### config.mk
export PLATFORM = asap7
export DESIGN_NAME = ifq_pop_stage
export DESIGN_NICKNAME = d
export VERILOG_FILES = /design/src/rtl/ifq_pop_stage.sv
export SDC_FILE = /design/constraint.sdc
export NUM_CORES = 1
export LEC_CHECK = 0
export ABC_AREA = 1
export ABC_CLOCK_PERIOD_IN_PS = 158
export BUFFER_PORTS_ARGS = -buffer_cell BUFx2_ASAP7_75t_R
export CAP_MARGIN = 20
export CORE_MARGIN = 1.2
export CORE_UTILIZATION = 51
export CORNER = BC
export DETAILED_ROUTE_END_ITERATION = 8
export PLACE_DENSITY = 0.86
export REMOVE_ABC_BUFFERS = 1
export SLEW_MARGIN = 0
export SYNTH_ARGS = -nofsm -noshare
export SYNTH_HDL_FRONTEND = slang
export SYNTH_SLANG_ARGS = --single-unit
### constraint.sdc
# times in ps, capacitances in fF
create_clock -name Clk -period 158 [get_ports Clk]
set_clock_uncertainty 20 [all_clocks]
set_input_delay 15.8 -clock Clk [delete_from_list [all_inputs] [get_ports Clk]]
set_output_delay 15.8 -clock Clk [all_outputs]
set_load 0.5 [all_outputs]
### src/rtl/ifq_pop_stage.sv
// Pop stage behind the instruction fetch queue: issues credit-limited pops,
// buffers the one-cycle-late FIFO data in two slots and hands entries to decode.
module ifq_pop_stage #(
    parameter int FIFOWIDE = 32,
    parameter int SEQWIDE  = 8
) (
    input  logic                Clk,
    input  logic                Rest,
    input  logic                FifoEmpty,
    input  logic [FIFOWIDE-1:0] FifoDout,
    output logic                FifoRable,
    output logic                FifoClean,
    input  logic                Flush,
    output logic                OutValid,
    output logic [FIFOWIDE-1:0] OutData,
    output logic [SEQWIDE-1:0]  OutSeq,
    input  logic                OutReady
);

    typedef enum logic [1:0] {
        EMPTY = 2'd0,
        ONE   = 2'd1,
        TWO   = 2'd2
    } state_t;

    state_t                    state_q, state_d;
    logic                      in_flight;
    logic                      head, tail;
    logic [1:0][FIFOWIDE-1:0]  slot;
    logic [SEQWIDE-1:0]        seq;
    logic                      pop;
    logic [1:0]                count;
    logic [1:0]                credit;

    assign count    = state_q;
    assign OutValid = (state_q != EMPTY);
    assign pop      = OutValid && OutReady;

    // Occupancy once this cycle settles; a new pop is allowed only if its data
    // will still find a free slot when it lands next cycle.
    assign credit    = count + {1'b0, in_flight} - {1'b0, pop};
    assign FifoRable = Rest && !Flush && !FifoEmpty && (credit < 2'd2);
    assign FifoClean = Flush;

    assign OutData = slot[head];
    assign OutSeq  = seq;

    always_ff @(posedge Clk or negedge Rest) begin
        if (!Rest) state_q <= EMPTY;
        else       state_q <= state_d;
    end

    always_comb begin
        state_d = state_q;
        if (Flush) begin
            state_d = EMPTY;
        end else begin
            case ({in_flight, pop})
                2'b10: begin
                    case (state_q)
                        EMPTY:   state_d = ONE;
                        ONE:     state_d = TWO;
                        default: state_d = state_q;
                    endcase
                end
                2'b01: begin
                    case (state_q)
                        ONE:     state_d = EMPTY;
                        TWO:     state_d = ONE;
                        default: state_d = state_q;
                    endcase
                end
                default: state_d = state_q;
            endcase
        end
    end

    always_ff @(posedge Clk or negedge Rest) begin
        if (!Rest) begin
            in_flight <= 1'b0;
            head      <= 1'b0;
            tail      <= 1'b0;
            slot      <= '0;
            seq       <= '0;
        end else if (Flush) begin
            // Data returning next cycle is dropped because in_flight clears here.
            in_flight <= 1'b0;
            head      <= 1'b0;
            tail      <= 1'b0;
            seq       <= '0;
        end else begin
            in_flight <= FifoRable;
            if (in_flight) begin
                slot[tail] <= FifoDout;
                tail       <= ~tail;
            end
            if (pop) begin
                head <= ~head;
                seq  <= seq + 1'b1;
            end
        end
    end

endmodule

==> flow_metrics.py, run 1 <==
metrics = {
    "yosys": {
        "ys_seq_area_share_pct": 51.4,
        "synth_commonest_cells": "DFFASRHQNx1, AO21x1, INVx1",
        "synth_area_per_cell_um2": 0.142,
        "synth_top_area_cell": "DFFASRHQNx1",
        "syn_inst": 401,
        "ys_types": 25,
        "ys_top_cells_by_area": "DFFASRHQNx1, AO21x1, OA21x2, NAND2x1, AND3x1",
        "syn_area_um2": 56.8,
        "synth_most_common_cell": "DFFASRHQNx1",
        "ys.flop_type": "DFFASRHQNx1",
        "ys_ff_latch": 77,
        "synth_top_area_share_pct": 51.4,
        "synth_warnings": 1,
        "synthArstFlopShare_pct": 100,
    },
    "floorplan": {
        "dieArea_um2": 168,
        "ios": 80,
        "die_h_um": 13.0,
        "chipWidth_um": 13.0,
        "rows": 38,
        "initial_utilization_pct": 52.9,
        "core_area_um2": 107,
    },
    "finish": {
        "postLayoutCoreUtil_pct": 83.1,
        "n_antenna_cell": 0,
        "fill_cells": 344,
        "final_layout_size_suffix_gt1_share_pct": 51.8,
        "fin_area_um2": 89.3,
        "layout.nets": 787,
        "area_growth_pct": 57.2,
    },
    "global_routing": {
        "grt_pass1_vias": 4952,
        "grt_max_degree": 76,
        "grt.overflow.total": 0,
        "grt.total_usage_pct": 12.1,
        "grt_first_pass_wirelength_um": 2560,
    },
    "placed_design": {
        "post-dp-hpwl_um": 820,
        "gp_congestion": 0.541,
        "io_buffers": 79,
        "dp_slack_ps": -15.5,
        "postPlaceCellArea_um2": 69.4,
    },
    "sta": {
        "relSlewSlack_pct": 63.2,
        "tightest_slew_ps": 118,
        "rsz0062_at_grt": "yes",
        "setup-violations-final": 116,
        "setup_ws_ps": -59.7,
        "clock.fmax_mhz": 4590,
        "holdWs_ps": 5.42,
        "maxSlewViolCount": 0,
        "fin_crit_sh_pct": 138,
        "period_minus_slack_ps": 218,
        "hold_violations": 0,
    },
    "pwr": {
        "power_density_mw_per_mm2": 23600,
        "leakage_nw": 54.8,
        "total_power_mw": 2.11,
        "ir_drop_uv": 10400,
    },
    "clocking": {
        "cts_tree": "done",
        "clock_tree.root_cell": "BUFx2",
        "clk_pin_slew_ps": 28,
        "cts.sinks": 77,
        "cts_made_buffers": 9,
        "worstSkewPairLatency_ps": 48,
        "clk_path_buf_depth": 2,
        "htree_levels": 3,
    },
    "run_status": {
        "status": "complete, but fails checks",
        "violations": "negative setup slack",
    },
    "setup_path": {
        "worstSetupEndpointType": "output port",
        "cp.arrival_ps": 182,
        "start_kind": "flop",
        "required_ps": 122,
        "crit_fanout": 2,
        "crit_type": "flop to output port",
        "reg2regPathDepth": 7,
    },
    "drt": {
        "drtIter0Drc": 152,
        "drc": 0,
        "wirelength_um": 1690,
        "vias": 5349,
        "post_drt_wl_per_cell_um": 2.03,
        "ant_nets": 0,
        "dr.pass1.iters": 4,
        "via_per_inst": 6.44,
    },
    "min_path": {
        "holdPathStages": 6,
        "hold_class": "input pin to flop",
    },
    "flow_run": {
        "max_cap_violations": 0,
    },
}
-- sequential cells by signal, summed over array words and instances, names as in the netlist --
| name | flops |
|---|---|
| tail | 1 |
| OutSeq | 8 |
| slot | 64 |
| head | 1 |
| count | 2 |
| in_flight | 1 |
-- final timing paths --
path	start	to	slack (ps)
hold / removal	OutReady	count[1]	5
hold reg to reg	slot[9]	slot[9]	27
min in group asynchronous	Rest	slot[30]	7
max in group asynchronous	Rest	count[1]	62
setup reg to reg	in_flight	slot[53]	-31
setup / recovery	in_flight	FifoRable	-60
-- cells in the final DEF, fill, tap and decap left out, types with 2 or more instances in the layout --
cell type	instances
BUFx3	78
BUFx2	188
NAND2x2	6
AND3x1	40
NOR2x1	10
BUFx8	3
DFFASRHQNx1	77
INVx2	6
AND2x2	3
NAND2x1	36
AOI21x1	5
BUFx6f	20
AO21x1	67
OAI21x1	5
OA21x2	36
AND2x4	2
BUFx12f	9
INVx1	42
TIEHIx1	77
NOR2x2	30
NAND3x1	2
INVx4	2
-- final cells by class --
type | instances | area [µm²] | share of cell area [%]
inverter | 50 | 2.38 | 2.66
tap | 76 | 2.22 | 2.48
clock buffer | 14 | 1.49 | 1.66
tie | 77 | 3.37 | 3.77
multi-input combinational | 248 | 25.3 | 28.3
sequential | 77 | 29.2 | 32.7
clock inverter | 2 | 0.160 | 0.180
timing repair buffer | 287 | 25.3 | 28.3
-- stage by stage --
step | instances | TNS, ps
2_1_floorplan | 452 | -9925
3_3_place_gp | 641 | -470
3_5_place_dp | 641 | -633
4_1_cts | 821 | -3079
5_1_grt | 831 | -4172
6_report | 831 | -3702
-- power breakdown --
| group | internal (mW) | total (mW) | switching [mW] | leakage, nW |
|---|---|---|---|---|
| Combinational | 0.452 | 0.789 | 0.337 | 44.5 |
| Sequential | 0.760 | 0.841 | 0.0815 | 9.05 |
| Clock | 0.219 | 0.479 | 0.260 | 1.23 |
| Total | 1.43 | 2.11 | 0.678 | 54.8 |
-- critical path, stage by stage (launching register included) --
cell	delay, ps
DFFASRHQNx1	48
INVx1	12
AND3x1	21
XOR2x2	25
OA21x2	16
BUFx3	12
-- cell families after synthesis --
group / after synthesis / synth area share [%]
DFF: 77 / 51.4
other: 1 / 0.0770
AOI/OAI and AO/OA: 113 / 18.8
buffers and inverters: 75 / 8.06
and+or+nand+nor: 134 / 21.4
xor gates and xnor gates: 1 / 0.282
-- timing repair --
item                                    in CTS  in global routing
pin swaps                                   28                 11
hold endpoints to repair                   154                  1
setup buffers                               13                  9
gates resized for setup                     96                 33
cloned                                      13                  0
hold buffers                               138                  2
endpoints found under the setup margin     115                118
-- metal layers --
| metal | vias up | GRT usage (%) | routed length, µm |
|---|---|---|---|
| M7 | - | 0 | 0 |
| M5 | 0 | 3.19 | 45 |
| M6 | 0 | 0 | 0 |
| M3 | 507 | 26.5 | 920 |
| M1 | 1911 | - | - |
| M2 | 2871 | 26.4 | 504 |
| M4 | 60 | 2.57 | 215 |
Power figures use the tool's default switching activity.
==> run 2, diff against run 1 <==
CORE_UTILIZATION = 52   (was 51)
CTS_BUF_LIST = BUFx4_ASAP7_75t_R BUFx8_ASAP7_75t_R   (was not set)
PLACE_DENSITY = 0.87   (was 0.86)
==> flow_metrics.py, run 2 (same netlist as run 1, synthesis figures left out) <==
metrics = {
    "run_status": {
        "status": "complete, but fails checks",
        "violations": "negative hold slack, negative setup slack",
    },
    "pwr": {
        "power_density_mw_per_mm2": 23700,
        "leakage_nw": 53.5,
        "ir_drop_uv": 12300,
    },
    "sta": {
        "clock.fmax_mhz": 4550,
        "rsz0062_at_grt": "yes",
        "relSlewSlack_pct": 53.7,
        "holdWs_ps": -1.68,
        "setup_ws_ps": -62.0,
        "hold_violations": 1,
        "fin_crit_sh_pct": 139,
        "setup-violations-final": 113,
        "tightest_slew_ps": 148,
        "fin_tns_setup_ps": -4136,
        "period_minus_slack_ps": 220,
        "maxSlewViolCount": 0,
    },
    "floorplan": {
        "rows": 38,
        "chipWidth_um": 12.9,
        "initial_utilization_pct": 53.4,
        "dieArea_um2": 165,
        "core_area_um2": 106,
        "die_h_um": 12.9,
        "ios": 80,
    },
    "setup_path": {
        "worstSetupEndpointType": "output port",
        "cp_slowest_cell": "DFFASRHQNx1",
        "crit_fanout": 8,
        "rrSetupSlack_ps": -35,
        "reg2regPathDepth": 8,
        "r2r-end": "OutSeq[5]",
        "worstReg2RegStart": "count[0]",
        "cp-endpoint": "OutData[22]",
        "cp.arrival_ps": 184,
        "cp_slowest_stage_delay_ps": 53,
        "crit_type": "flop to output port",
        "critPathLaunch": "head",
        "required_ps": 122,
        "path_cells": "BUFx3 > BUFx6f > NOR2x1 > AO21x1 > BUFx3",
        "start_kind": "flop",
        "critPathMostFrequentCell": "BUFx3",
    },
    "drt": {
        "post_drt_wl_per_cell_um": 2.10,
        "drc": 0,
        "ant_nets": 0,
        "wirelength_um": 1740,
        "drtIter0Drc": 134,
        "via_per_inst": 6.55,
        "vias": 5422,
        "dr.pass1.iters": 4,
    },
    "clocking": {
        "clk_pin_slew_ps": 19,
        "clk_path_buf_depth": 2,
        "clock_tree.root_cell": "BUFx4",
        "htree_levels": 3,
        "worstSkewPairLatency_ps": 47,
        "cts.sinks": 77,
        "cts_tree": "done",
        "cts_made_buffers": 9,
    },
    "global_routing": {
        "grt.total_usage_pct": 11.9,
        "grt_pass1_vias": 5005,
        "grt_max_degree": 70,
        "grt_first_pass_wirelength_um": 2490,
        "grt.overflow.total": 0,
    },
    "finish": {
        "n_antenna_cell": 0,
        "fill_cells": 346,
        "area_growth_pct": 56.2,
        "largest_reg_flops": 64,
        "final_cells": 828,
        "final_layout_size_suffix_gt1_share_pct": 52.9,
        "layout_common_cells": "BUFx2, DFFASRHQNx1, TIEHIx1",
        "layout_commonest_cell": "BUFx2",
        "layout.nets": 784,
        "regMostFlops": "slot",
        "postLayoutCoreUtil_pct": 83.5,
    },
    "placed_design": {
        "dpl.cell_count": 639,
        "gp_congestion": 0.544,
        "post-dp-hpwl_um": 816,
        "dp_slack_ps": -26.6,
        "io_buffers": 79,
    },
    "min_path": {
        "hold_class": "input pin to async pin",
    },
    "flow_run": {
        "max_cap_violations": 0,
    },
}
==> run 2: how the worst min path moves through the flow <==
stage | start | to | slack, ps | cells after the start
floorplan | Rest | OutSeq[0] | -21 | 0
global placement | FifoDout[12] | slot[44] | 13 | 2
detailed placement | FifoDout[5] | slot[37] | 14 | 2
CTS | OutReady | count[1] | -18 | 4
global route | Flush | in_flight | 2 | 6
finish | Rest | slot[34] | -2 | 5
==> run 2: worst max-delay path, delay by kind of cell (launching register included) <==
| family | cells | cell delay, ps |
|---|---|---|
| buf+inv | 3 | 53 |
| compound gates | 1 | 19 |
| simple gates | 1 | 9 |
| flops | 1 | 53 |
==> run 2: final cells by class <==
class	count	area, µm²	area share (%)
Inverter	50	2.41	2.71
Tap cell	76	2.22	2.50
Timing Repair Buffer	283	23.9	27.0
Clock buffer	12	1.44	1.63
Clock inverter	4	0.248	0.279
Sequential cell	77	29.2	32.9
Multi-Input combinational cell	249	26.0	29.3
Tie cell	77	3.37	3.79
==> run 2: timing repair <==
item,4_1_cts,5_1_grt
setup buffers,13,9
cloned,14,0
pin swaps,24,14
resized for setup,81,50
setup endpoints to repair,109,117
hold buffers,137,3
endpoints found under the hold margin,152,4
==> run 2: per-stage QoR <==
step | hold WS (ps) | cell area, µm² | power [mW]
finish | -1.68 | 88.8 | 2.11
global route | 1.82 | 88.8 | 2.15
CTS | -18.3 | 85.7 | 2.01
detailed placement | 13.6 | 69.3 | 1.41
global placement | 13.4 | 69.3 | 1.40
floorplan | -21.1 | 57.8 | 1.22
==> run 2: per-layer routing <==
| layer | routed length, µm | track usage (%) | up-vias |
|---|---|---|---|
| M7 | 0 | 0 | - |
| M4 | 256 | 2.58 | 65 |
| M2 | 505 | 25.8 | 2840 |
| M6 | 0 | 0 | 0 |
| M3 | 927 | 25.8 | 611 |
| M1 | - | - | 1906 |
| M5 | 51 | 3.62 | 0 |
==> run 2: where the power goes <==
group	internal (mW)	total (mW)	switching [mW]
clock	0.230	0.492	0.262
combinational	0.433	0.764	0.331
sequential	0.762	0.849	0.0871
==> run 3, diff against run 2 <==
BUFFER_PORTS_ARGS = -buffer_cell BUFx4_ASAP7_75t_R   (was -buffer_cell BUFx2_ASAP7_75t_R)
==> flow_metrics.py, run 3 (same netlist as run 1, synthesis figures left out) <==
metrics = {
    "floorplan": {
        "initial_utilization_pct": 53.4,
        "rows": 38,
        "chipWidth_um": 12.9,
        "ios": 80,
        "core_area_um2": 106,
        "die_h_um": 12.9,
        "dieArea_um2": 165,
    },
    "finish": {
        "fill_cells": 379,
        "n_antenna_cell": 0,
        "fin_area_um2": 88.7,
        "area_growth_pct": 56.1,
        "layout.nets": 754,
        "final_cells": 798,
        "layout_common_cells": "BUFx2, DFFASRHQNx1, TIEHIx1",
        "largest_reg_flops": 64,
        "layout_commonest_cell": "BUFx2",
        "regMostFlops": "slot",
        "final_layout_size_suffix_gt1_share_pct": 48.9,
    },
    "pwr": {
        "power_density_mw_per_mm2": 24100,
        "p_sw_share_pct": 30.8,
        "p_sw_mw": 0.658,
        "seq_power_share_pct": 39.3,
        "ir_drop_uv": 12200,
        "p_int_mw": 1.48,
        "total_power_mw": 2.14,
        "leakage_nw": 55.5,
        "comb_power_share_pct": 37.0,
        "clkPwrFrac_pct": 23.7,
    },
    "placed_design": {
        "post-dp-hpwl_um": 849,
        "io_buffers": 79,
        "dpl.cell_count": 639,
        "postPlaceCellArea_um2": 71.4,
        "gp_congestion": 0.540,
        "dp_slack_ps": -28.7,
    },
    "setup_path": {
        "cp_top_family": "buffers and inverters",
        "cp_slowest_cell": "DFFASRHQNx1",
        "required_ps": 122,
        "r2r-end": "slot[41]",
        "crit_fanout": 7,
        "worstPathBufferInverterCount": 4,
        "worstSetupPathDepth": 6,
        "cp.arrival_ps": 184,
        "reg2regPathDepth": 6,
        "worstReg2RegStart": "in_flight",
        "critPathLaunch": "head",
        "rrSetupSlack_ps": -35,
        "crit_type": "flop to output port",
        "cp-endpoint": "OutData[27]",
        "worstSetupEndpointType": "output port",
        "cp_slowest_stage_delay_ps": 44,
        "path_cells": "BUFx6f > BUFx6f > BUFx12f > NOR2x2 > AO21x1 > BUFx4f",
        "start_kind": "flop",
        "critPathMostFrequentCell": "BUFx6f",
    },
    "sta": {
        "rsz0062_at_grt": "yes",
        "clock.fmax_mhz": 4550,
        "tightest_slew_ps": 181,
        "setup_ws_ps": -61.8,
        "setup-violations-final": 113,
        "maxSlewViolCount": 0,
        "holdWs_ps": -1.63,
        "hold_violations": 1,
        "period_minus_slack_ps": 220,
        "fin_crit_sh_pct": 139,
        "relSlewSlack_pct": 43.4,
    },
    "drt": {
        "dr_wl_m4_um": 219,
        "wirelength_um": 1630,
        "wl_m2_um": 492,
        "m3_length_um": 871,
        "via_per_inst": 6.50,
        "post_drt_wl_per_cell_um": 2.05,
        "ant_nets": 0,
        "dr.pass1.iters": 4,
        "vias": 5190,
        "drtIter0Drc": 136,
        "routed.top_layer": "M5",
        "drc": 0,
    },
    "clocking": {
        "cts.sinks": 77,
        "cts_tree": "done",
        "clk_pin_slew_ps": 18,
        "clock_tree.root_cell": "BUFx4",
        "htree_levels": 3,
        "clk_path_buf_depth": 2,
        "worstSkewPairLatency_ps": 47,
        "cts_made_buffers": 9,
    },
    "min_path": {
        "hold_class": "input pin to async pin",
    },
    "global_routing": {
        "grt.total_usage_pct": 11.7,
        "grt_pass1_vias": 4976,
        "grt_first_pass_wirelength_um": 2480,
        "grt_max_degree": 61,
        "grt.overflow.total": 0,
    },
    "run_status": {
        "status": "complete, but fails checks",
        "violations": "negative hold slack, negative setup slack",
    },
    "flow_run": {
        "max_cap_violations": 0,
    },
}
==> run 3: cell count changes in the layout (fill, tap and decap cells not counted), sizes merged <==
| cell | before | now |
|---|---|---|
| BUF | 295 | 266 |
| INV | 54 | 53 |
==> run 3: power by group through the flow <==
stage / clock network (mW) / registers [mW] / logic [mW]
2_1_floorplan: 0 / 0.862 / 0.357
4_1_cts: 0.503 / 0.834 / 0.758
3_3_place_gp: 0 / 0.841 / 0.627
3_5_place_dp: 0 / 0.844 / 0.635
6_report: 0.506 / 0.840 / 0.792
5_1_grt: 0.525 / 0.843 / 0.823
==> run 3: repair_timing <==
action / CTS / global route
endpoints found under the setup margin: 113 / 117
gates cloned: 16 / 1
pin swaps: 23 / 13
hold buffers: 104 / 2
setup buffers: 13 / 9
endpoints found under the hold margin: 154 / 5
gates resized for setup: 98 / 24
==> run 3: worst min path at each step <==
| stage | end | slack (ps) | depth (start not counted) |
|---|---|---|---|
| 2_1_floorplan | OutSeq[0] | -21 | 0 |
| 4_1_cts | OutSeq[0] | 0.009 | 6 |
| 3_5_place_dp | slot[37] | 18 | 2 |
| 3_3_place_gp | slot[44] | 18 | 2 |
| 5_1_grt | in_flight | 0.3 | 6 |
| 6_report | OutSeq[6] | -2 | 4 |
==> run 3: final cells by class <==
class	instances	area, µm²	share of cell area, %
Tie cell	77	3.37	3.80
Clock inverter	3	0.219	0.247
Tap cell	76	2.22	2.50
Clock buffer	13	1.55	1.74
Inverter	50	2.45	2.76
Sequential cell	77	29.2	32.9
Multi-Input combinational cell	249	24.9	28.1
Timing Repair Buffer	253	24.8	27.9
==> run 3: stage by stage <==
stage	TNS, ps	utilization, %	hold slack, ps
floorplan	-9925	-	-21.1
global placement	-1170	67.1	18.3
detailed placement	-1319	67.1	18.3
CTS	-3307	81.7	0.00939
global route	-4263	83.4	0.276
finish	-3873	83.4	-1.63
==> run 3: per-layer routing <==
| layer | GRT usage (%) | up-vias |
|---|---|---|
| M7 | 0 | - |
| M6 | 0 | 0 |
| M5 | 3.22 | 0 |
| M4 | 2.62 | 66 |
| M3 | 26.3 | 509 |
| M2 | 24.7 | 2769 |
| M1 | - | 1846 |
==> run 3: worst register-to-register path, delay by kind of cell, from the launching register on <==
kind,cells,stage delay [ps]
flip-flops,1,45
AO/OA/AOI/OAI,1,17
buffers and inverters,3,55
AND/OR/NAND/NOR,2,42
